<file path="src/rtl/file_reg_write_control_if.sv">
// Shared execute-state codes and the bus that connects the file-register
// block to the rest of the PIC16C5x core.
package file_reg_pkg;
  localparam int DATA_WIDTH    = 8;
  localparam int EX_STATE_BITS = 4;

  localparam logic [EX_STATE_BITS-1:0] EX_Q1       = 4'd0;
  localparam logic [EX_STATE_BITS-1:0] EX_Q2       = 4'd1;
  localparam logic [EX_STATE_BITS-1:0] EX_Q3       = 4'd2;
  localparam logic [EX_STATE_BITS-1:0] EX_Q4_CLRF  = 4'd3;
  localparam logic [EX_STATE_BITS-1:0] EX_Q4_MOVWF = 4'd4;
  localparam logic [EX_STATE_BITS-1:0] EX_Q4_BXF   = 4'd5;
  localparam logic [EX_STATE_BITS-1:0] EX_Q4_FSZ   = 4'd6;
  localparam logic [EX_STATE_BITS-1:0] EX_Q4_ELSE  = 4'd7;
  localparam logic [EX_STATE_BITS-1:0] EX_Q4_MOVF  = 4'd8;
  localparam logic [EX_STATE_BITS-1:0] EX_Q4_NOP   = 4'd9;
endpackage

// Handshake: there is no valid/ready pair on this bus. Inputs are sampled
// according to executeState; sfrWrEn is a registered single-cycle strobe
// that the owning SFR block must accept unconditionally, with sfrAddr and
// sfrWrData stable while it is high.
interface file_reg_write_control_if #(
  parameter int DATA_WIDTH    = file_reg_pkg::DATA_WIDTH,
  parameter int EX_STATE_BITS = file_reg_pkg::EX_STATE_BITS
);
  logic [7:0]               IR;
  logic [EX_STATE_BITS-1:0] executeState;
  logic [DATA_WIDTH-1:0]    aluResultIn;
  logic [DATA_WIDTH-1:0]    wRIn;
  logic [DATA_WIDTH-1:0]    sfrRdData;
  logic [DATA_WIDTH-1:0]    gprOut;
  logic [DATA_WIDTH-1:0]    fsrOut;
  logic [4:0]               sfrAddr;
  logic                     sfrWrEn;
  logic [DATA_WIDTH-1:0]    sfrWrData;

  modport master (
    output IR, executeState, aluResultIn, wRIn, sfrRdData,
    input  gprOut, fsrOut, sfrAddr, sfrWrEn, sfrWrData
  );

  modport slave (
    input  IR, executeState, aluResultIn, wRIn, sfrRdData,
    output gprOut, fsrOut, sfrAddr, sfrWrEn, sfrWrData
  );
endinterface

</file>
<file path="src/rtl/file_reg_write_control.sv">
// File-register operand fetch (Q2) and write-back (Q4) for the PIC16C5x
// core: GPR array 0x07-0x1F, FSR, INDF indirection, external SFR strobe.
module file_reg_write_control
  import file_reg_pkg::*;
(
  input  logic                      clk,
  input  logic                      rst_n,
  file_reg_write_control_if.slave   bus
);
  localparam int DW = DATA_WIDTH;

  logic [DW-1:0] gpr_q [7:31];
  logic [DW-1:0] gpr_d [7:31];
  logic [4:0]    fsr_q, fsr_d;
  logic [4:0]    addr_q, addr_d;
  logic [4:0]    sfr_addr_q, sfr_addr_d;
  logic [DW-1:0] gpr_out_q, gpr_out_d;
  logic          sfr_wr_en_q, sfr_wr_en_d;
  logic [DW-1:0] sfr_wr_data_q, sfr_wr_data_d;

  logic [4:0]    resolved;
  logic [DW-1:0] rd_data;
  logic          wr_req;
  logic [DW-1:0] wr_data;
  logic          unused_ir;

  assign unused_ir = ^bus.IR[7:6];

  // Registers at 0x01-0x03, 0x05, 0x06 live in other blocks.
  function automatic logic is_ext_sfr(input logic [4:0] a);
    return (a == 5'd1) || (a == 5'd2) || (a == 5'd3) ||
           (a == 5'd5) || (a == 5'd6);
  endfunction

  // Resolve INDF through FSR and select the read source for that address.
  always_comb begin
    resolved = (bus.IR[4:0] == 5'd0) ? fsr_q : bus.IR[4:0];
    rd_data  = '0;
    if (resolved >= 5'd7)        rd_data = gpr_q[resolved];
    else if (resolved == 5'd4)   rd_data = {3'b111, fsr_q};
    else if (is_ext_sfr(resolved)) rd_data = bus.sfrRdData;
  end

  // Decide whether this Q4 state writes f, and with what data.
  always_comb begin
    wr_req  = 1'b0;
    wr_data = '0;
    case (bus.executeState)
      EX_Q4_CLRF:  begin wr_req = 1'b1;      wr_data = '0;              end
      EX_Q4_MOVWF: begin wr_req = 1'b1;      wr_data = bus.wRIn;        end
      EX_Q4_BXF:   begin wr_req = 1'b1;      wr_data = bus.aluResultIn; end
      EX_Q4_FSZ,
      EX_Q4_ELSE:  begin wr_req = bus.IR[5]; wr_data = bus.aluResultIn; end
      EX_Q4_MOVF:  begin wr_req = bus.IR[5]; wr_data = gpr_out_q;       end
      default:     begin wr_req = 1'b0;      wr_data = '0;              end
    endcase
  end

  // Next-state: latch operand/address in Q2, route the Q4 write via addr_q
  // so an FSR update inside the same instruction cannot redirect it.
  always_comb begin
    gpr_d         = gpr_q;
    fsr_d         = fsr_q;
    addr_d        = addr_q;
    sfr_addr_d    = sfr_addr_q;
    gpr_out_d     = gpr_out_q;
    sfr_wr_en_d   = 1'b0;
    sfr_wr_data_d = sfr_wr_data_q;
    if (bus.executeState == EX_Q2) begin
      addr_d     = resolved;
      sfr_addr_d = resolved;
      gpr_out_d  = rd_data;
    end
    if (wr_req) begin
      if (addr_q >= 5'd7) begin
        gpr_d[addr_q] = wr_data;
      end else if (addr_q == 5'd4) begin
        fsr_d = wr_data[4:0];
      end else if (is_ext_sfr(addr_q)) begin
        sfr_wr_en_d   = 1'b1;
        sfr_wr_data_d = wr_data;
      end
    end
  end

  // State registers; reset clears everything and drops any pending write.
  always_ff @(posedge clk or negedge rst_n) begin
    if (!rst_n) begin
      for (int i = 7; i <= 31; i++) gpr_q[i] <= '0;
      fsr_q         <= '0;
      addr_q        <= '0;
      sfr_addr_q    <= '0;
      gpr_out_q     <= '0;
      sfr_wr_en_q   <= 1'b0;
      sfr_wr_data_q <= '0;
    end else begin
      gpr_q         <= gpr_d;
      fsr_q         <= fsr_d;
      addr_q        <= addr_d;
      sfr_addr_q    <= sfr_addr_d;
      gpr_out_q     <= gpr_out_d;
      sfr_wr_en_q   <= sfr_wr_en_d;
      sfr_wr_data_q <= sfr_wr_data_d;
    end
  end

  assign bus.gprOut    = gpr_out_q;
  assign bus.fsrOut    = {3'b111, fsr_q};
  assign bus.sfrAddr   = sfr_addr_q;
  assign bus.sfrWrEn   = sfr_wr_en_q;
  assign bus.sfrWrData = sfr_wr_data_q;
endmodule
</file>
<file path="src/flat_wrapper.sv">
// flat-port wrapper written by rule: the top's interface ports become plain ports
module file_reg_write_control_flat import file_reg_pkg::*;
  (clk, rst_n, bus_IR, bus_executeState, bus_aluResultIn, bus_wRIn, bus_sfrRdData, bus_gprOut, bus_fsrOut, bus_sfrAddr, bus_sfrWrEn, bus_sfrWrData);
  file_reg_write_control_if bus_i ();
  input  logic clk;
  input  logic rst_n;
  input wire logic [$bits(bus_i.IR)-1:0] bus_IR;
  input wire logic [$bits(bus_i.executeState)-1:0] bus_executeState;
  input wire logic [$bits(bus_i.aluResultIn)-1:0] bus_aluResultIn;
  input wire logic [$bits(bus_i.wRIn)-1:0] bus_wRIn;
  input wire logic [$bits(bus_i.sfrRdData)-1:0] bus_sfrRdData;
  output wire logic [$bits(bus_i.gprOut)-1:0] bus_gprOut;
  output wire logic [$bits(bus_i.fsrOut)-1:0] bus_fsrOut;
  output wire logic [$bits(bus_i.sfrAddr)-1:0] bus_sfrAddr;
  output wire logic [$bits(bus_i.sfrWrEn)-1:0] bus_sfrWrEn;
  output wire logic [$bits(bus_i.sfrWrData)-1:0] bus_sfrWrData;
  assign bus_i.IR = bus_IR;
  assign bus_i.executeState = bus_executeState;
  assign bus_i.aluResultIn = bus_aluResultIn;
  assign bus_i.wRIn = bus_wRIn;
  assign bus_i.sfrRdData = bus_sfrRdData;
  assign bus_gprOut = bus_i.gprOut;
  assign bus_fsrOut = bus_i.fsrOut;
  assign bus_sfrAddr = bus_i.sfrAddr;
  assign bus_sfrWrEn = bus_i.sfrWrEn;
  assign bus_sfrWrData = bus_i.sfrWrData;
  file_reg_write_control u_core (.clk(clk), .rst_n(rst_n), .bus(bus_i));
endmodule
</file>
<file path="config.mk">
export PLATFORM = ihp-sg13g2
export DESIGN_NAME = file_reg_write_control_flat
export DESIGN_NICKNAME = d
export VERILOG_FILES = /design/src/rtl/file_reg_write_control_if.sv /design/src/rtl/file_reg_write_control.sv /design/src/flat_wrapper.sv
export SDC_FILE = /design/constraint.sdc
export NUM_CORES = 1
export LEC_CHECK = 0
export BUFFER_PORTS_ARGS = -buffer_cell sg13g2_buf_4
export CORE_UTILIZATION = 60
export DETAILED_ROUTE_END_ITERATION = 7
export GPL_TIMING_DRIVEN = 1
export PLACE_DENSITY = 0.93
export SETUP_SLACK_MARGIN = 0.1
export SLEW_MARGIN = 10
export SYNTH_ARGS = -nofsm -noshare
export SYNTH_HDL_FRONTEND = slang
export SYNTH_SLANG_ARGS = --single-unit
</file>
<file path="constraint.sdc">
create_clock -name clk -period 1.67 [get_ports clk]
set_clock_uncertainty 0.05 [all_clocks]
set_input_delay 0.167 -clock clk [delete_from_list [all_inputs] [get_ports clk]]
set_output_delay 0.167 -clock clk [all_outputs]
set_load 0.03 [all_outputs]
</file>
<file path="ihp-sg13g2_excerpts/config.mk">
# Some lines of ihp-sg13g2/config.mk
# The design's config.mk overrides what is set with ?=.
export DONT_USE_CELLS += \
sg13g2_lgcp_1 \
sg13g2_sighold \
sg13g2_slgcp_1 \
sg13g2_dfrbp_2
export IO_PLACER_V ?= Metal2
export IO_PLACER_H ?= Metal3
export MIN_ROUTING_LAYER    ?= Metal2
export MAX_ROUTING_LAYER    ?= Metal5
</file>
<file path="ihp-sg13g2_excerpts/tech.lef">
# Some lines of ihp-sg13g2/lef/sg13g2_tech.lef
LAYER Metal2
  TYPE ROUTING ;
  DIRECTION VERTICAL ;
  PITCH 0.48 ;
  WIDTH 0.20 ;
END Metal2
LAYER Metal3
  TYPE ROUTING ;
  DIRECTION HORIZONTAL ;
  PITCH 0.42 ;
  WIDTH 0.20 ;
END Metal3
LAYER Metal4
  TYPE ROUTING ;
  DIRECTION VERTICAL ;
  PITCH 0.48 ;
  WIDTH 0.20 ;
END Metal4
LAYER Metal5
  TYPE ROUTING ;
  DIRECTION HORIZONTAL ;
  PITCH 0.42 ;
  WIDTH 0.20 ;
END Metal5
# Some lines of ihp-sg13g2/lef/sg13g2_stdcell.lef
SITE CoreSite
  CLASS CORE ;
  SIZE 0.48 BY 3.78 ;
END CoreSite
</file>
<file path="ihp-sg13g2_excerpts/setRC.tcl">
# Some lines of ihp-sg13g2/setRC.tcl
# kohm/um and pF/um, for estimates until the routed wires are extracted.
set_layer_rc -layer Metal2 -resistance 2.53519E-03 -capacitance 1.69121E-04
set_layer_rc -layer Metal3 -resistance 1.54329E-03 -capacitance 1.82832E-04
set_layer_rc -layer Metal4 -resistance 6.31424E-04 -capacitance 1.66454E-04
set_layer_rc -layer Metal5 -resistance 6.84051E-04 -capacitance 8.57431E-05
set_wire_rc -signal -resistance 2.07259E-03 -capacitance 1.73072E-04
set_wire_rc -clock -resistance 2.48603E-03 -capacitance 1.44812E-04
</file>
<file path="ihp-sg13g2_excerpts/cells.lib">
/* Excerpt of the cell library that the flow read, with its values unchanged. It holds, for a
   selection of cell families, the type with the most total area after synthesis of the first run.
   It also covers part of the worst setup path after synthesis of the first run. Delay tables are
   given for some arcs of that path, cut to the rows and columns near its slews and loads. Where
   several tables fit an arc's edges, the slowest sets its delay; tables that set no delay on this
   path are left out. Other cells, attributes and tables are omitted. */
/* ihp-sg13g2/lib/sg13g2_stdcell_typ_1p20V_25C.lib */
library (sg13g2_stdcell_typ_1p20V_25C) {
  delay_model : table_lookup;
  capacitive_load_unit (1,pf);
  leakage_power_unit : "1pW";
  time_unit : "1ns";
  voltage_unit : "1V";
  nom_temperature : 25;
  nom_voltage : 1.2;
  operating_conditions (sg13g2_stdcell_typ_1p20V_25C) {
    process : 1;
    temperature : 25;
    voltage : 1.2;
  }
  lu_table_template (TIMING_DELAY_7x7ds1) {
    variable_1 : input_net_transition;
    variable_2 : total_output_net_capacitance;
  }
  cell (sg13g2_a21o_1) {
    area : 12.7008;
    pin (X) {
      direction : "output";
      function : "((A1*A2)+B1)";
      max_capacitance : 0.3;
      timing () {
        related_pin : "A2";
        timing_sense : positive_unate;
        timing_type : combinational;
        when : "!B1";
        cell_rise (TIMING_DELAY_7x7ds1) {
          index_1 ("0.0966, 0.174");
          index_2 ("0.001, 0.0234");
          values ( \
            "0.117911, 0.188922", \
            "0.142171, 0.214277" \
          );
        }
      }
    }
    pin (A1) {
      direction : "input";
      capacitance : 0.00271758;
      rise_capacitance : 0.00270998;
      fall_capacitance : 0.00272519;
    }
    pin (A2) {
      direction : "input";
      capacitance : 0.00280734;
      rise_capacitance : 0.00285139;
      fall_capacitance : 0.00276328;
    }
    pin (B1) {
      direction : "input";
      capacitance : 0.00263163;
      rise_capacitance : 0.00269596;
      fall_capacitance : 0.00256731;
    }
  }
  cell (sg13g2_a22oi_1) {
    area : 10.8486;
    pin (Y) {
      direction : "output";
      function : "!((A1*A2)+(B1*B2))";
      max_capacitance : 0.3;
      timing () {
        related_pin : "A2";
        timing_sense : negative_unate;
        timing_type : combinational;
        when : "(A1 * B1)";
        cell_rise (TIMING_DELAY_7x7ds1) {
          index_1 ("0.0186, 0.0966");
          index_2 ("0.001, 0.0234");
          values ( \
            "0.0613914, 0.19217", \
            "0.0914372, 0.225951" \
          );
        }
      }
    }
    pin (A1) {
      direction : "input";
      capacitance : 0.00310361;
      rise_capacitance : 0.00308057;
      fall_capacitance : 0.00312665;
    }
    pin (A2) {
      direction : "input";
      capacitance : 0.00309569;
      rise_capacitance : 0.00314706;
      fall_capacitance : 0.00304433;
    }
    pin (B1) {
      direction : "input";
      capacitance : 0.00303787;
      rise_capacitance : 0.00317505;
      fall_capacitance : 0.0029007;
    }
    pin (B2) {
      direction : "input";
      capacitance : 0.00301539;
      rise_capacitance : 0.00307879;
      fall_capacitance : 0.002952;
    }
  }
  cell (sg13g2_and4_1) {
    area : 14.5152;
    pin (X) {
      direction : "output";
      function : "(A*B*C*D)";
      max_capacitance : 0.3;
      timing () {
        related_pin : "B";
        timing_sense : positive_unate;
        timing_type : combinational;
        cell_rise (TIMING_DELAY_7x7ds1) {
          index_1 ("0.0186, 0.0966");
          index_2 ("0.001, 0.0234");
          values ( \
            "0.127583, 0.210797", \
            "0.157046, 0.240545" \
          );
        }
      }
    }
    pin (A) {
      direction : "input";
      capacitance : 0.00236977;
      rise_capacitance : 0.0023564;
      fall_capacitance : 0.00238314;
    }
    pin (B) {
      direction : "input";
      capacitance : 0.00249579;
      rise_capacitance : 0.00253026;
      fall_capacitance : 0.00246131;
    }
    pin (C) {
      direction : "input";
      capacitance : 0.00249119;
      rise_capacitance : 0.00253497;
      fall_capacitance : 0.00244741;
    }
    pin (D) {
      direction : "input";
      capacitance : 0.00249915;
      rise_capacitance : 0.00255237;
      fall_capacitance : 0.00244592;
    }
  }
  cell (sg13g2_buf_4) {
    area : 14.5152;
    pin (X) {
      direction : "output";
      function : "A";
      max_capacitance : 1.2;
      timing () {
        related_pin : "A";
        timing_sense : positive_unate;
        timing_type : combinational;
        cell_fall (TIMING_DELAY_7x7ds1) {
          index_1 ("0.0186, 0.0966");
          index_2 ("0.001, 0.0936, 0.156");
          values ( \
            "0.0624446, 0.126646, 0.162059", \
            "0.0998451, 0.165055, 0.200625" \
          );
        }
      }
    }
    pin (A) {
      direction : "input";
      capacitance : 0.00370215;
      rise_capacitance : 0.0038592;
      fall_capacitance : 0.00354511;
    }
  }
  cell (sg13g2_buf_8) {
    area : 23.5872;
    cell_leakage_power : 692.69;
    pin (X) {
      direction : "output";
      function : "A";
      max_capacitance : 2.4;
      timing () {
        related_pin : "A";
        timing_sense : positive_unate;
        timing_type : combinational;
        cell_rise (TIMING_DELAY_7x7ds1) {
          index_1 ("0.0186, 0.0966, 0.174");
          index_2 ("0.001, 0.1872");
          values ( \
            "0.0558704, 0.128711", \
            "0.0936785, 0.167695", \
            "0.118276, 0.194256" \
          );
        }
      }
    }
    pin (A) {
      direction : "input";
      capacitance : 0.00856578;
      rise_capacitance : 0.00870885;
      fall_capacitance : 0.00842272;
    }
  }
  cell (sg13g2_dfrbpq_1) {
    area : 48.9888;
    cell_leakage_power : 510.516;
    pin (Q) {
      direction : "output";
      function : "IQ";
      max_capacitance : 0.3;
    }
    pin (CLK) {
      direction : "input";
      capacitance : 0.00276968;
      rise_capacitance : 0.00296935;
      fall_capacitance : 0.00253673;
    }
    pin (D) {
      direction : "input";
      capacitance : 0.00141962;
      rise_capacitance : 0.00140953;
      fall_capacitance : 0.00142972;
    }
    pin (RESET_B) {
      direction : "input";
      capacitance : 0.00508666;
      rise_capacitance : 0.00509659;
      fall_capacitance : 0.00507838;
    }
    ff (IQ,IQN) {
      clear : "RESET_B'";
      clocked_on : "CLK";
      next_state : "D";
    }
  }
  cell (sg13g2_mux2_1) {
    area : 18.144;
    cell_leakage_power : 246.339;
    pin (X) {
      direction : "output";
      function : "(!S*A0)+(S*A1)";
      max_capacitance : 0.3;
    }
    pin (A0) {
      direction : "input";
      capacitance : 0.00278055;
      rise_capacitance : 0.00282301;
      fall_capacitance : 0.00273808;
    }
    pin (A1) {
      direction : "input";
      capacitance : 0.00288461;
      rise_capacitance : 0.0029269;
      fall_capacitance : 0.00284232;
    }
    pin (S) {
      direction : "input";
      capacitance : 0.00505031;
      rise_capacitance : 0.00509659;
      fall_capacitance : 0.00500403;
    }
  }
  cell (sg13g2_mux4_1) {
    area : 38.1024;
    pin (X) {
      direction : "output";
      function : "(A0*(!S0*!S1))+(A1*(S0*!S1))+(A2*(!S0*S1))+(A3*(S0*S1))";
      max_capacitance : 0.3;
      timing () {
        related_pin : "S0";
        timing_sense : negative_unate;
        timing_type : combinational;
        when : "(A2 * !A3 * S1)";
        cell_fall (TIMING_DELAY_7x7ds1) {
          index_1 ("0.0186, 0.0966");
          index_2 ("0.001, 0.0234");
          values ( \
            "0.194835, 0.275779", \
            "0.234428, 0.315231" \
          );
        }
      }
    }
    pin (A0) {
      direction : "input";
      capacitance : 0.0027824;
      rise_capacitance : 0.00282588;
      fall_capacitance : 0.00273892;
    }
    pin (A1) {
      direction : "input";
      capacitance : 0.00275974;
      rise_capacitance : 0.00280055;
      fall_capacitance : 0.00271894;
    }
    pin (A2) {
      direction : "input";
      capacitance : 0.00278105;
      rise_capacitance : 0.0028228;
      fall_capacitance : 0.0027393;
    }
    pin (A3) {
      direction : "input";
      capacitance : 0.00284281;
      rise_capacitance : 0.00288339;
      fall_capacitance : 0.00280222;
    }
    pin (S0) {
      direction : "input";
      capacitance : 0.00824878;
      rise_capacitance : 0.00983066;
      fall_capacitance : 0.0066669;
    }
    pin (S1) {
      direction : "input";
      capacitance : 0.00501805;
      rise_capacitance : 0.0050733;
      fall_capacitance : 0.0049628;
    }
  }
  cell (sg13g2_nand2_1) {
    area : 7.2576;
    cell_leakage_power : 81.2456;
    pin (Y) {
      direction : "output";
      function : "!(A*B)";
      max_capacitance : 0.3;
    }
    pin (A) {
      direction : "input";
      capacitance : 0.00288593;
      rise_capacitance : 0.00292764;
      fall_capacitance : 0.00284422;
    }
    pin (B) {
      direction : "input";
      capacitance : 0.00297812;
      rise_capacitance : 0.00309603;
      fall_capacitance : 0.0028602;
    }
  }
  cell (sg13g2_nor4_2) {
    area : 21.7728;
    pin (Y) {
      direction : "output";
      function : "!(A+B+C+D)";
      max_capacitance : 0.6;
      timing () {
        related_pin : "A";
        timing_sense : negative_unate;
        timing_type : combinational;
        cell_rise (TIMING_DELAY_7x7ds1) {
          index_1 ("0.0186, 0.0966");
          index_2 ("0.001, 0.0468, 0.078");
          values ( \
            "0.111204, 0.386114, 0.570494", \
            "0.13666, 0.41212, 0.597162" \
          );
        }
      }
    }
    pin (A) {
      direction : "input";
      capacitance : 0.00575888;
      rise_capacitance : 0.00569235;
      fall_capacitance : 0.0058254;
    }
    pin (B) {
      direction : "input";
      capacitance : 0.00571716;
      rise_capacitance : 0.00569981;
      fall_capacitance : 0.0057345;
    }
    pin (C) {
      direction : "input";
      capacitance : 0.00567206;
      rise_capacitance : 0.00570015;
      fall_capacitance : 0.00564397;
    }
    pin (D) {
      direction : "input";
      capacitance : 0.00553397;
      rise_capacitance : 0.00571868;
      fall_capacitance : 0.00534926;
    }
  }
}
</file>
Word level (Yosys, flattened, before mapping). Index checks and enable logic that the tools add are counted.

Order comparisons: 5. Equal/unequal tests: 19. Muxes and demuxes: 16. Bitwise gates (word level): 4. Reduce and logical (&&, ||, !) cells: 16.

Operators by type and width (count): $bwmux 200 (1); $mux 8 (6); $bmux 8 s5 (1); $demux 8 s5 (1); $eq 5x3->1 const B (6); $pmux 8 s3 (1); $eq 5x2->1 const B (4); $eq 4x3->1 const B (4); $ge 6x6->1 const B (2); $not 5->6 (2); $eq 5x1->1 const B (2); $ge 5x3->1 const B (2); $reduce_or 3->1 (3); $logic_or 1x1->1 (8); $lt 6x1->1 const B (1); $logic_not 5->1 (1); $mux 5 (1); $eq 4x1->1 const B (1); $eq 4x2->1 const B (1); $eq 4x4->1 const B (1); $mux 1 (4); $reduce_and 4->1 (1); $reduce_and 3->1 (1); $not 1->1 (2); 3 further kinds (3).

Flip-flop bits (word level): 227. Bits of input ports: 38. Output and inout bits: 30. Word-level logic and storage cells: 90.

Depth between registers and ports, before layout. Gate-level depths: netlist of the first run.

Word-level depth: 10. Mapped depth: 11. Mapped depth without buffers: 7.

Worst setup path before layout of the first run. OpenSTA, ideal clock, no wires.

Path kind: input to register. From: in bus_IR[2]. To: reg u_core.gpr_out_q[0], in the netlist u_core.bus.gprOut[0]. Setup time: 135 ps. Arrival time: 1313 ps. Data required time: 1485 ps. Setup slack: 172 ps. Stages: 10. Path buffers: 4. Cell sequence: buf_4 nor4_2 a21o_1 buf_4 buf_8 buf_8 mux4_1 a22oi_1 and4_1 a221oi_1.

Word-level cells in the longest chain between the ends: 10. Elaborated cells on any way between the ends: 20. Classes of those cells: order compare: 1; eq/ne: 6; mux: 7; bitwise: 1; reduce/logical: 5.

RTL lines: start: declaration (RTL line flat_wrapper.sv:7) `input wire logic [$bits(bus_i.IR)-1:0] bus_IR;`; $logic_not 5->1 (RTL line file_reg_write_control.sv:37) `resolved = (bus.IR[4:0] == 5'd0) ? fsr_q : bus.IR[4:0];`; $mux 5 (*) (RTL line file_reg_write_control.sv:37); parallel branches: the longest is 7 deep, another holds $bmux 8 s5; $mux 8 (*) (RTL line file_reg_write_control.sv:39) `if (resolved >= 5'd7) rd_data = gpr_q[resolved];`; end signal: assignment (RTL line file_reg_write_control.sv:101) `gpr_out_q <= gpr_out_d;`; end: declaration (RTL line file_reg_write_control.sv:17) `logic [DW-1:0] gpr_out_q, gpr_out_d;`.

Mark *: on every way between the ends. The select of a mux whose other input is x is not followed. A chain may end at the register's enable or synchronous reset.

Worst setup path after layout of the first run.
From: reg u_core.fsr_q[0]. To: reg u_core.gpr_out_q[4], in the netlist u_core.bus.gprOut[4].

Word-level cells in the longest chain between the ends: 9. Elaborated cells on any way between the ends: 19. Classes of those cells: order compare: 1; eq/ne: 6; mux: 7; bitwise: 1; reduce/logical: 4.

RTL lines: start: declaration (RTL line file_reg_write_control.sv:14) `logic [4:0] fsr_q, fsr_d;`; start signal: assignment (RTL line file_reg_write_control.sv:98) `fsr_q <= fsr_d;`; $mux 5 (*) (RTL line file_reg_write_control.sv:37); parallel branches: the longest is 7 deep, another holds $bmux 8 s5; $mux 8 (*) (RTL line file_reg_write_control.sv:39).

Marked as above.

Cells and area after synthesis of the first run, for the excerpt's cell types.
Instances and area: dfrbpq_1 (count 227, total area 11120.5 um^2); mux2_1 (count 245, total area 4445.3 um^2); mux4_1 (count 37, total area 1409.8 um^2); buf_8 (count 19, total area 448.2 um^2); nand2_1 (count 51, total area 370.1 um^2); a22oi_1 (count 13, total area 141.0 um^2); buf_4 (count 8, total area 116.1 um^2); a21o_1 (count 9, total area 114.3 um^2); and4_1 (count 2, total area 29.0 um^2); nor4_2 (count 1, total area 21.8 um^2); types not in the excerpt (24) (count 229, total area 2053.9 um^2); all cells (count 841, total area 20270.0 um^2).

Worst setup path after synthesis of the first run, arc by arc. OpenSTA, ideal clock, no wires.

Path kind: input to register. Arrival at the input port: 0.1670 ns.

Arc by arc: buf_4 (arc A->X, edges fall->fall, input slew 0.0000 ns, fanout 9, output load 0.0288 pF, cell delay 0.0727 ns); nor4_2 (arc A->Y, edges fall->rise, input slew 0.0361 ns, fanout 2, output load 0.0060 pF, cell delay 0.1466 ns); a21o_1 (arc A2->X, edges rise->rise, input slew 0.1132 ns, fanout 1, output load 0.0039 pF, cell delay 0.1322 ns); buf_4 (arc A->X, edges rise->rise, input slew 0.0362 ns, fanout 3, output load 0.0272 pF, cell delay 0.1018 ns); buf_8 (arc A->X, edges rise->rise, input slew 0.0446 ns, fanout 10, output load 0.0751 pF, cell delay 0.0976 ns); buf_8 (arc A->X, edges rise->rise, input slew 0.0511 ns, fanout 10, output load 0.0936 pF, cell delay 0.1081 ns); mux4_1 (arc S0->X, edges rise->fall, input slew 0.0601 ns, fanout 1, output load 0.0030 pF, cell delay 0.2233 ns); a22oi_1 (arc A2->Y, edges fall->rise, input slew 0.0387 ns, fanout 1, output load 0.0025 pF, cell delay 0.0781 ns); and4_1 (arc B->X, edges rise->rise, input slew 0.0645 ns, fanout 1, output load 0.0029 pF, cell delay 0.1521 ns); a221oi_1 (arc C1->Y, edges rise->fall, input slew 0.0400 ns, fanout 1, output load 0.0014 pF, cell delay 0.0332 ns).

Arrival time: 1.3126 ns. Data required time: 1.4847 ns. Setup slack: 0.1721 ns.

==> Flow_metrics.wiki, run 1 <==
{| class="wikitable"
! Metric !! Value
|-
| Run status || finished, final reports clean
|-
| Die Height || 219 um
|-
| Synth warn || 1
|-
| Effective utilization at floorplan || 0.609
|-
| Max Fclk || 656 MHz
|-
| Relative slew slack || 0.792
|-
| Post-synthesis xor/xnor area fraction || 0
|-
| Gate count after technology mapping || 841
|-
| Placer Congestion || 0.496
|-
| HPWL after detailed placement || 29.2 mm
|-
| Worst min path class || input pin to register
|-
| Primary FF master, synth || sg13g2_dfrbpq_1
|-
| Metal3 layer wire length in the routed design || 17.8 mm
|-
| Number of buffers between clock root and the deepest sink || 3
|-
| Layout fillers || 1179
|-
| Number of violations of the max-capacitance limit || 0
|-
| Power Internal || 12.8 mW
|-
| Simple-gate share of the synthesized area || 0.0676
|-
| Setup repair after global routing missed its margin || no
|-
| Share of total power in sequential cells || 0.570
|-
| Die Outline Area || 47900 sq um
|-
| Placement row count || 48
|-
| DR vias || 7712
|-
| Proportion of layout cells with a drive suffix above 1 || 0.188
|-
| H-Tree Depth || 3
|-
| Worst Setup Path Type || register to register
|-
| Width of the chip || 219 um
|-
| Top cell types by occurrence after synthesis || 245 x sg13g2_mux2_1, 227 x sg13g2_dfrbpq_1, 51 x sg13g2_nand2_1, 42 x sg13g2_nor2_1
|-
| Library cells used by synthesis || 34
|-
| Number of placed instances, taps included || 989
|-
| Leak Pwr || 826 nW
|-
| Total power || 15.7 mW
|-
| Clock slew at reported path FFs || 0.02 ns
|-
| Clk sinks || 227
|-
| CTS tree || done
|-
| Fraction of synthesized area in multiplexers || 0.289
|-
| Clock buffers created by TritonCTS || 38
|-
| Count of hold buffers inserted by post-cts repair || 0
|-
| Post-route design area || 23800 sq um
|-
| Worst-Margin Slew || 0.522 ns
|-
| Most numerous cell in the Yosys netlist || sg13g2_mux2_1
|-
| Via count of the first global-routing pass || 7901
|-
| Remaining antenna violation count || 0
|-
| Period minus WS final || 1.52 ns
|-
| Summed instance area of the synthesized netlist || 20300 sq um
|-
| Core area || 33300 sq um
|-
| Inserted Diodes || 0
|-
| Total I/O pin count || 68
|-
| Pwr Density || 659 nW/um^2
|-
| Total global routing overflow || 0
|-
| Final std cells w/o fill || 1032
|-
| Combinational power share || 0.117
|-
| Layout Nets || 1068
|-
| Number of antenna violations at the first check in global routing || 0
|-
| Final-report setup violation count || 0
|-
| Clk pwr share || 0.313
|-
| Element type at the critical path start || register
|-
| Sequential fraction of the synthesis area || 0.549
|-
| Largest cells by area after synthesis || sg13g2_dfrbpq_1 55%, sg13g2_mux2_1 22%, sg13g2_mux4_1 7.0%
|-
| Largest family of logic cells by synthesized area || multiplexers
|-
| CP endpoint kind || register
|-
| Final cycle utilization of the critical path || 0.913
|-
| Number of max-fanout violations in the final report || 0
|-
| Largest net degree at the start of global routing || 9
|-
| Average size of a mapped cell || 24.1 sq um
|-
| Total Wirelength || 41.7 mm
|-
| Area grow syn2layout || 17.4%
|-
| Metal4 routed wirelength || 2.48 mm
|-
| Max IR drop VDD || 11.4 mV
|-
| Clock root buffer || sg13g2_buf_8
|-
| Compound-gate portion of the synthesized area || 0.0377
|-
| Buffers on Ports || 62
|-
| Final routed wire length divided by cell count || 40.4 um
|-
| Highest net fanout along the worst path || 8
|-
| Switching power as a share of total power || 0.181
|-
| Final count of pins violating max slew || 0
|-
| Total routing usage reported by global routing || 0.115
|-
| Arrival time reported for the critical path endpoint || 1.63 ns
|-
| Number of endpoints with negative hold slack in the final report || 0
|-
| Final sum of negative setup slack || 0 ns
|-
| #FFs+latches synth || 227
|-
| Post-placement cell area || 22000 sq um
|-
| First-pass GRT wire length || 62.4 mm
|-
| Detailed-routing wirelength on Metal2 || 21.2 mm
|-
| Tapcell count || 0
|-
| Insertion delay to the later sink of the worst-skew pair || 0.30 ns
|-
| Yosys top cell by area || sg13g2_dfrbpq_1
|-
| Share of Yosys cell area claimed by the top area cell type || 0.549
|-
| Remaining design rule violation count || 0
|-
| Switching power total || 2.84 mW
|-
| Mean number of vias per cell || 7.47
|-
| CP Data Required Time || 1.78 ns
|-
| Violation count after the first detailed-route iteration || 569
|-
| Drt first pass iters || 5
|}
-- critical path, cell delays in order (launching register included) --
cell and delay (ns):
sg13g2_dfrbpq_1 0.19, sg13g2_a21o_1 0.17, sg13g2_buf_8 0.14, sg13g2_buf_8 0.09
sg13g2_mux4_1 0.23, sg13g2_a22oi_1 0.18, sg13g2_nand2_1 0.10, sg13g2_nor2_1 0.16
sg13g2_a221oi_1 0.07
-- per-stage QoR --
| step | worst slack, ns | utilization | hold slack (ns) |
|---|---|---|---|
| global route | 0.101 | 0.715 | 0.0295 |
| CTS | 0.121 | 0.714 | 0.0266 |
| finish | 0.146 | 0.715 | 0.0458 |
| detailed placement | -0.0370 | 0.663 | 0.260 |
| floorplan | 0.172 | - | 0.214 |
| global placement | 0.0116 | 0.663 | 0.258 |
-- registers in the layout, summed over array words and instances (netlist names) --
register              flops
u_core.addr_q             5
u_core.bus.sfrWrData      8
u_core.bus.gprOut         8
u_core.fsr_q              5
u_core.gpr_q            200
u_core.bus.sfrWrEn        1
-- kinds of logic after synthesis --
kind of cell,after synthesis
multiplexers,282
AND/OR/NAND/NOR,157
other,1
flip-flops,227
AO/OA/AOI/OAI,72
buffers and inverters,102
-- cells in the final DEF, fill, tap and decap left out, drive strengths merged --
cell type,n
nand3b,2
a21o,9
inv,12
a221oi,9
and4,2
nand2b,5
and2,3
tiehi,3
nand3,13
nand2,53
nor2b,8
mux4,37
dfrbpq,227
a22oi,13
buf,279
nor4,6
o21ai,28
or2,3
nor3,14
a21oi,13
nor2,43
or4,2
nand4,2
mux2,245
and3,1
-- area by class of cell --
cell class	instances	area, sq um	share of cell area
flip-flops and latches	227	11100	0.467
clock buffers	42	1710	0.0718
repair buffers	237	2870	0.121
multi-input cells	511	8010	0.337
tie cells	3	21.8	0.000915
inverters	12	65.3	0.00274
-- power by group through the flow --
| stage | clock, mW | sequential, mW | combinational [mW] |
|---|---|---|---|
| 3_3_place_gp | 0 | 8.93 | 1.72 |
| 5_1_grt | 5.09 | 8.99 | 1.95 |
| 3_5_place_dp | 0 | 8.97 | 1.78 |
| 6_report | 4.90 | 8.94 | 1.84 |
| 4_1_cts | 4.90 | 8.93 | 1.82 |
| 2_1_floorplan | 0 | 8.93 | 1.09 |
-- repair_timing --
| action | 4_1_cts | 5_1_grt |
|---|---|---|
| endpoints found under the setup margin | 0 | 16 |
| resized for setup | 0 | 7 |
| setup buffers | 0 | 1 |
-- metal layers --
metal / part of all wire / track usage
Metal2: 0.51 / 0.294
Metal4: 0.060 / 0.00451
Metal5: 0.0027 / 0
Metal3: 0.43 / 0.173
-- path summary, 6_finish.rpt --
path / slack (ns) / from / depth (start not counted) / end
setup / recovery: 0.15 / u_core.fsr_q[0] / 8 / u_core.bus.gprOut[4]
hold / removal: 0.05 / bus_sfrRdData[0] / 3 / u_core.bus.gprOut[0]
setup reg to reg: 0.15 / u_core.fsr_q[0] / 8 / u_core.bus.gprOut[4]
hold reg to reg: 0.27 / u_core.gpr_q[16] / 1 / u_core.gpr_q[16]
max in group asynchronous: 0.85 / rst_n / 4 / u_core.fsr_q[4]
min in group asynchronous: 0.18 / rst_n / 2 / u_core.gpr_q[43]
No activity file was read; power rests on OpenSTA's default activity.
==> run 2: changes to the inputs <==
--- a/config.mk
+++ b/config.mk
@@ -6,10 +6,10 @@
 export NUM_CORES = 1
 export LEC_CHECK = 0
 export BUFFER_PORTS_ARGS = -buffer_cell sg13g2_buf_4
-export CORE_UTILIZATION = 60
+export CORE_UTILIZATION = 65
 export DETAILED_ROUTE_END_ITERATION = 7
 export GPL_TIMING_DRIVEN = 1
-export PLACE_DENSITY = 0.93
+export PLACE_DENSITY = 0.95
 export SETUP_SLACK_MARGIN = 0.1
 export SLEW_MARGIN = 10
 export SYNTH_ARGS = -nofsm -noshare
==> constraint.sdc (replaced) <==
create_clock -name clk -period 1.9 [get_ports clk]
set_clock_uncertainty 0.05 [all_clocks]
set_input_delay 0.19 -clock clk [delete_from_list [all_inputs] [get_ports clk]]
set_output_delay 0.19 -clock clk [all_outputs]
set_load 0.03 [all_outputs]
==> Flow_metrics.wiki, run 2 (synthesis results as in run 1) <==
{| class="wikitable"
! Metric !! Value
|-
| Period minus WS final || 1.72 ns (+0.194 ns)
|-
| CTS tree || done
|-
| Total Wirelength || 44.6 mm (+7.0%)
|-
| CP Data Required Time || 2.00 ns (+0.22 ns)
|-
| Number of violations of the max-capacitance limit || 0 (unchanged)
|-
| Final routed wire length divided by cell count || 44.7 um (+11%)
|-
| Max Fclk || 582 MHz (-11%)
|-
| DR vias || 8029 (+4.1%)
|-
| Buffers on Ports || 62 (unchanged)
|-
| R2R cell count || 7 (-1)
|-
| Arrival time reported for the critical path endpoint || 1.82 ns (+0.19 ns)
|-
| Number of gates resized after CTS || 0 (unchanged)
|-
| Placement row count || 46 (-4.2%)
|-
| Die Outline Area || 44800 sq um (-6.5%)
|-
| H-Tree Depth || 3 (unchanged)
|-
| Max IR drop VDD || 5.26 mV (-54%)
|-
| Area grow syn2layout || 14.0%
|-
| Effective utilization at floorplan || 0.662 (+0.0525)
|-
| Inserted Diodes || 0 (unchanged)
|-
| Total I/O pin count || 68 (unchanged)
|-
| Largest reg by FF count || u_core.gpr_q
|-
| Worst min path class || input pin to register
|-
| Cells along the critical path || a21o_2 > buf_2 > a221oi_1 > nand2_1 > nand3_1 > nor2_1 > a22oi_1
|-
| Detailed-routing wirelength on Metal2 || 21.2 mm (about the same)
|-
| Metal4 routed wirelength || 4.65 mm (+87%)
|-
| Clock buffers created by TritonCTS || 38 (unchanged)
|-
| Worst-Margin Slew || 0.712 ns (+0.190 ns)
|-
| Clock root buffer || sg13g2_buf_8
|-
| Via count of the first global-routing pass || 8047 (+1.8%)
|-
| Reg-to-reg slack, setup || 0.18 ns (+0.04 ns)
|-
| Metal3 layer wire length in the routed design || 18.7 mm (+4.6%)
|-
| Highest-count cells in the layout ignoring fill and taps || 245 x sg13g2_mux2_1, 227 x sg13g2_dfrbpq_1, 80 x sg13g2_buf_1
|-
| Mean number of vias per cell || 8.05 (+7.8%)
|-
| Clk sinks || 227 (unchanged)
|-
| Insertion delay to the later sink of the worst-skew pair || 0.29 ns (about the same)
|-
| Relative slew slack || 0.716 (-0.0758)
|-
| Die Height || 212 um (-3.3%)
|-
| Count of hold buffers inserted by post-cts repair || 0 (unchanged)
|-
| Setup WS pre-CTS || 0.0790 ns (+0.116 ns)
|-
| Final count of pins violating max slew || 0 (unchanged)
|-
| Worst Hold Depth || 3 (unchanged)
|-
| End point of the worst hold path || u_core.bus.gprOut[0]
|-
| Pwr Density || 597 nW/um^2 (-9.4%)
|-
| Remaining antenna violation count || 0 (unchanged)
|-
| Proportion of layout cells with a drive suffix above 1 || 0.180 (-0.00845)
|-
| Worst flop-to-flop path endpoint || u_core.bus.gprOut[7]
|-
| Core area || 30600 sq um (-7.9%)
|-
| Layout Nets || 1033 (-3.3%)
|-
| Worst Setup Path Type || register to register
|-
| Clock slew at reported path FFs || 0.03 ns (about the same)
|-
| Number of antenna violations at the first check in global routing || 0 (unchanged)
|-
| Worst stage delay on the critical path || 0.48 ns (+0.25 ns)
|-
| Setup repair after global routing missed its margin || no
|-
| Leak Pwr || 705 nW (-15%)
|-
| Largest net degree at the start of global routing || 9 (unchanged)
|-
| Cell family with the largest share of critical-path delay || compound AO/OA/AOI/OAI gates
|-
| Number of flip-flops under the largest register name || 200 (unchanged)
|-
| Final-report setup violation count || 0 (unchanged)
|-
| Final cycle utilization of the critical path || 0.904 (-0.00848)
|-
| Width of the chip || 212 um (-3.3%)
|-
| Number of max-fanout violations in the final report || 0 (unchanged)
|-
| First-pass GRT wire length || 65.8 mm (+5.3%)
|-
| Tapcell count || 0 (unchanged)
|-
| Most frequent standard cell in the layout excluding fill and tap cells || sg13g2_mux2_1
|-
| Violation count after the first detailed-route iteration || 685 (+20%)
|-
| CP endpoint kind || register
|-
| Total power || 13.8 mW (-12%)
|-
| Final sum of negative setup slack || 0 ns (unchanged)
|-
| Drt first pass iters || 5 (unchanged)
|-
| HPWL after detailed placement || 28.7 mm (-1.7%)
|-
| Number of buffers between clock root and the deepest sink || 3 (unchanged)
|-
| Remaining design rule violation count || 0 (unchanged)
|-
| Layout fillers || 943 (-20%)
|-
| Highest net fanout along the worst path || 8 (unchanged)
|-
| Buf/Inv on CP || 1 (-1)
|-
| Critical-path top delay cell || sg13g2_a221oi_1
|-
| Source of the worst register-to-register timing path || u_core.fsr_q[0]
|-
| Launch point of the worst hold path || bus_sfrRdData[0]
|-
| Number of endpoints with negative hold slack in the final report || 0 (unchanged)
|-
| Run status || finished, final reports clean
|-
| Total routing usage reported by global routing || 0.130 (+0.0156)
|-
| Post-CTS Setup Bufs || 0 (unchanged)
|-
| Element type at the critical path start || register
|-
| Setup slack after layout || 0.182 ns (+0.0362 ns)
|-
| Placer Congestion || 0.495 (about the same)
|-
| Total global routing overflow || 0 (unchanged)
|}
[run 2: power breakdown]
group | internal (mW) | switching [mW]
clock network | 2.87 | 1.46
registers | 7.54 | 0.334
logic | 0.842 | 0.752
[run 2: worst max path at each step]
stage | slack, ns | depth (start not counted) | endpoint | from
6_report | 0.18 | 7 | u_core.bus.gprOut[7] | u_core.fsr_q[0]
5_1_grt | 0.12 | 9 | u_core.bus.gprOut[2] | u_core.fsr_q[1]
4_1_cts | 0.22 | 9 | u_core.bus.gprOut[7] | u_core.fsr_q[0]
3_5_place_dp | 0.08 | 6 | u_core.gpr_q[167] | bus_executeState[3]
3_3_place_gp | 0.11 | 10 | u_core.bus.gprOut[1] | bus_IR[2]
2_1_floorplan | 0.38 | 10 | u_core.bus.gprOut[0] | bus_IR[2]
[run 2: area by class of cell]
class                   instances  area [sq um]  area share
repair buffers                202          2200      0.0952
tie cells                       3          21.8    0.000942
clock buffers                  42          1710      0.0739
inverters                      12          65.3     0.00283
multi-input cells             511          8000       0.346
flip-flops and latches        227         11100       0.481
[run 2: metrics by stage]
| stage | util | instance area, sq um | hold WS (ns) | std cells |
|---|---|---|---|---|
| finish | 0.755 | 23100 | 0.0827 | 997 |
| global route | 0.755 | 23100 | 0.0706 | 997 |
| CTS | 0.754 | 23100 | 0.0700 | 997 |
| detailed placement | 0.699 | 21400 | 0.259 | 955 |
| global placement | 0.699 | 21400 | 0.256 | 955 |
| floorplan | - | 20300 | 0.237 | 843 |
[run 2: worst register-to-register path, stage by stage (launching register included)]
cell and delay (ns):
sg13g2_dfrbpq_1 0.23, sg13g2_a21o_2 0.22, sg13g2_buf_2 0.17, sg13g2_a221oi_1 0.48, sg13g2_nand2_1 0.18, sg13g2_nand3_1 0.11, sg13g2_nor2_1 0.05, sg13g2_a22oi_1 0.08
[run 2: per-layer routing]
metal   vias to the layer above  GRT usage  share of wire
Metal4                       16     0.0251           0.10
Metal2                     3901      0.324           0.48
Metal3                      561      0.190           0.42
Metal1                     3551          -              -
Metal5                        -   0.000234         0.0014
==> run 3: changes to the inputs <==
==> constraint.sdc (replaced) <==
create_clock -name clk -period 2.2 [get_ports clk]
set_clock_uncertainty 0.05 [all_clocks]
set_input_delay 0.22 -clock clk [delete_from_list [all_inputs] [get_ports clk]]
set_output_delay 0.22 -clock clk [all_outputs]
set_load 0.03 [all_outputs]
==> Flow_metrics.wiki, run 3 (synthesis results as in run 1) <==
{| class="wikitable"
! Metric !! Value
|-
| Run status || finished, final reports clean
|-
| Layout fillers || 968 (+2.7%)
|-
| DR vias || 8131 (+1.3%)
|-
| Insertion delay to the later sink of the worst-skew pair || 0.29 ns (about the same)
|-
| Worst-Margin Slew || 0.561 ns (-0.151 ns)
|-
| Final routed wire length divided by cell count || 44.8 um (+0.22%)
|-
| Clock buffers created by TritonCTS || 38 (unchanged)
|-
| Clock slew at reported path FFs || 0.02 ns (about the same)
|-
| Source of the worst register-to-register timing path || u_core.fsr_q[3]
|-
| Proportion of layout cells with a drive suffix above 1 || 0.142 (-0.0373)
|-
| HPWL after detailed placement || 28.6 mm (-0.29%)
|-
| Number of gates resized after CTS || 0 (unchanged)
|-
| Area grow syn2layout || 13.2%
|-
| Clk sinks || 227 (unchanged)
|-
| Pwr Density || 518 nW/um^2 (-13%)
|-
| Number of max-fanout violations in the final report || 0 (unchanged)
|-
| Minimum hold slack || 0.0923 ns (+0.00957 ns)
|-
| Relative slew slack || 0.776 (+0.0603)
|-
| CP endpoint kind || register
|-
| Most frequent standard cell in the layout excluding fill and tap cells || sg13g2_mux2_1
|-
| Layout Nets || 1034 (+0.097%)
|-
| Total Wirelength || 44.7 mm (+0.32%)
|-
| Drt first pass iters || 5 (unchanged)
|-
| Largest reg by FF count || u_core.gpr_q
|-
| Number of flip-flops under the largest register name || 200 (unchanged)
|-
| Placement row count || 46 (unchanged)
|-
| H-Tree Depth || 3 (unchanged)
|-
| Worst Setup Path Type || register to register
|-
| Total I/O pin count || 68 (unchanged)
|-
| Count of hold buffers inserted by post-cts repair || 0 (unchanged)
|-
| R2R cell count || 8 (+1)
|-
| Final core utilization || 0.749 (-0.00563)
|-
| Tapcell count || 0 (unchanged)
|-
| Largest net degree at the start of global routing || 9 (unchanged)
|-
| Leak Pwr || 704 nW (about the same)
|-
| Worst stage delay on the critical path || 0.29 ns (-0.19 ns)
|-
| Buf/Inv on CP || 2 (+1)
|-
| Inserted Diodes || 0 (unchanged)
|-
| Period minus WS final || 1.89 ns (+0.176 ns)
|-
| Placer Congestion || 0.493 (-0.46%)
|-
| Number of violations of the max-capacitance limit || 0 (unchanged)
|-
| Core area || 30600 sq um (unchanged)
|-
| Number of buffers between clock root and the deepest sink || 3 (unchanged)
|-
| Effective utilization at floorplan || 0.662 (unchanged)
|-
| Setup repair after global routing missed its margin || no
|-
| Final sum of negative setup slack || 0 ns (unchanged)
|-
| Element type at the critical path start || register
|-
| Cells along the critical path || nor2b_1 > a21o_1 > buf_2 > buf_1 > o21ai_1 > nor3_1 > o21ai_1 > a22oi_1
|-
| Number of endpoints with negative hold slack in the final report || 0 (unchanged)
|-
| Total global routing overflow || 0 (unchanged)
|-
| Buffers on Ports || 62 (unchanged)
|-
| First-pass GRT wire length || 66.7 mm (+1.5%)
|-
| Reg-to-reg slack, setup || 0.31 ns (+0.12 ns)
|-
| Width of the chip || 212 um (unchanged)
|-
| Die Outline Area || 44800 sq um (unchanged)
|-
| Violation count after the first detailed-route iteration || 695 (+1.5%)
|-
| Stages on the worst setup path || 8 (+1)
|-
| Number of placed instances, taps included || 956 (+0.10%)
|-
| Critical-path top delay cell || sg13g2_a21o_1
|-
| Highest net fanout along the worst path || 7 (-1)
|-
| Via count of the first global-routing pass || 8158 (+1.4%)
|-
| Post-CTS Setup Bufs || 0 (unchanged)
|-
| Mean number of vias per cell || 8.15 (+1.2%)
|-
| Highest-count cells in the layout ignoring fill and taps || 245 x sg13g2_mux2_1, 227 x sg13g2_dfrbpq_1, 117 x sg13g2_buf_1
|-
| Number of antenna violations at the first check in global routing || 0 (unchanged)
|-
| Cell seen most often among critical-path stages || sg13g2_o21ai_1
|-
| Startpoint of the most critical setup path || u_core.fsr_q[3]
|-
| Total routing usage reported by global routing || 0.132 (+0.00174)
|-
| Final-report setup violation count || 0 (unchanged)
|-
| Final std cells w/o fill || 998 (+0.10%)
|-
| Final cycle utilization of the critical path || 0.861 (-0.0432)
|-
| Remaining antenna violation count || 0 (unchanged)
|-
| Max Fclk || 528 MHz (-9.3%)
|-
| Max IR drop VDD || 10.1 mV (+91%)
|-
| Cell family with the largest share of critical-path delay || compound AO/OA/AOI/OAI gates
|-
| Worst min path class || input pin to register
|-
| Final count of pins violating max slew || 0 (unchanged)
|-
| CTS tree || done
|-
| CP Data Required Time || 2.30 ns (+0.30 ns)
|-
| Clock root buffer || sg13g2_buf_8
|-
| Remaining design rule violation count || 0 (unchanged)
|-
| Arrival time reported for the critical path endpoint || 1.99 ns (+0.17 ns)
|-
| Crit path capture || u_core.bus.gprOut[5]
|-
| Die Height || 212 um (unchanged)
|-
| Worst flop-to-flop path endpoint || u_core.bus.gprOut[5]
|}
[run 3: metrics by stage]
| stage | cell area, sq um | power (mW) | setup WS, ns |
|---|---|---|---|
| 6_report | 22900 | 11.9 | 0.306 |
| 5_1_grt | 22900 | 12.1 | 0.233 |
| 4_1_cts | 22900 | 11.8 | 0.204 |
| 3_5_place_dp | 21200 | 8.09 | 0.240 |
| 3_3_place_gp | 21200 | 8.02 | 0.258 |
| 2_1_floorplan | 20300 | 7.61 | 0.649 |
[run 3: cell type report]
class / count / area, sq um / share of cell area
clock buffers: 42 / 1710 / 0.0745
inverters: 12 / 65.3 / 0.00285
multi-input cells: 511 / 7990 / 0.348
flip-flops and latches: 227 / 11100 / 0.485
tie cells: 3 / 21.8 / 0.000949
repair buffers: 203 / 2030 / 0.0886
[run 3: worst min path at each step]
stage                 startpoint                    to  slack, ns  depth (start not counted)
3_5_place_dp    u_core.gpr_q[41]      u_core.gpr_q[41]       0.26                          1
2_1_floorplan  u_core.gpr_q[100]     u_core.gpr_q[100]       0.25                          1
5_1_grt         bus_sfrRdData[0]  u_core.bus.gprOut[0]       0.08                          3
6_report        bus_sfrRdData[0]  u_core.bus.gprOut[0]       0.09                          3
4_1_cts         bus_sfrRdData[0]  u_core.bus.gprOut[0]       0.08                          3
3_3_place_gp    u_core.gpr_q[62]      u_core.gpr_q[62]       0.26                          1
[run 3: power breakdown]
group	total (mW)	internal, mW	switching, mW
clock	3.73	2.47	1.26
combinational	1.36	0.713	0.643
sequential	6.80	6.51	0.289
total	11.9	9.70	2.19
[run 3: tightest hold or removal path, stage by stage]
cell	delay [ns]
sg13g2_buf_4	0.06
sg13g2_a22oi_1	0.06
sg13g2_a221oi_1	0.06
[run 3: metal layers]
metal / wire length [um] / track usage / vias up
Metal1: - / - / 3545
Metal2: 21500 / 0.343 / 3955
Metal3: 18300 / 0.187 / 616
Metal4: 4860 / 0.0175 / 15
Metal5: 72 / 0 / -
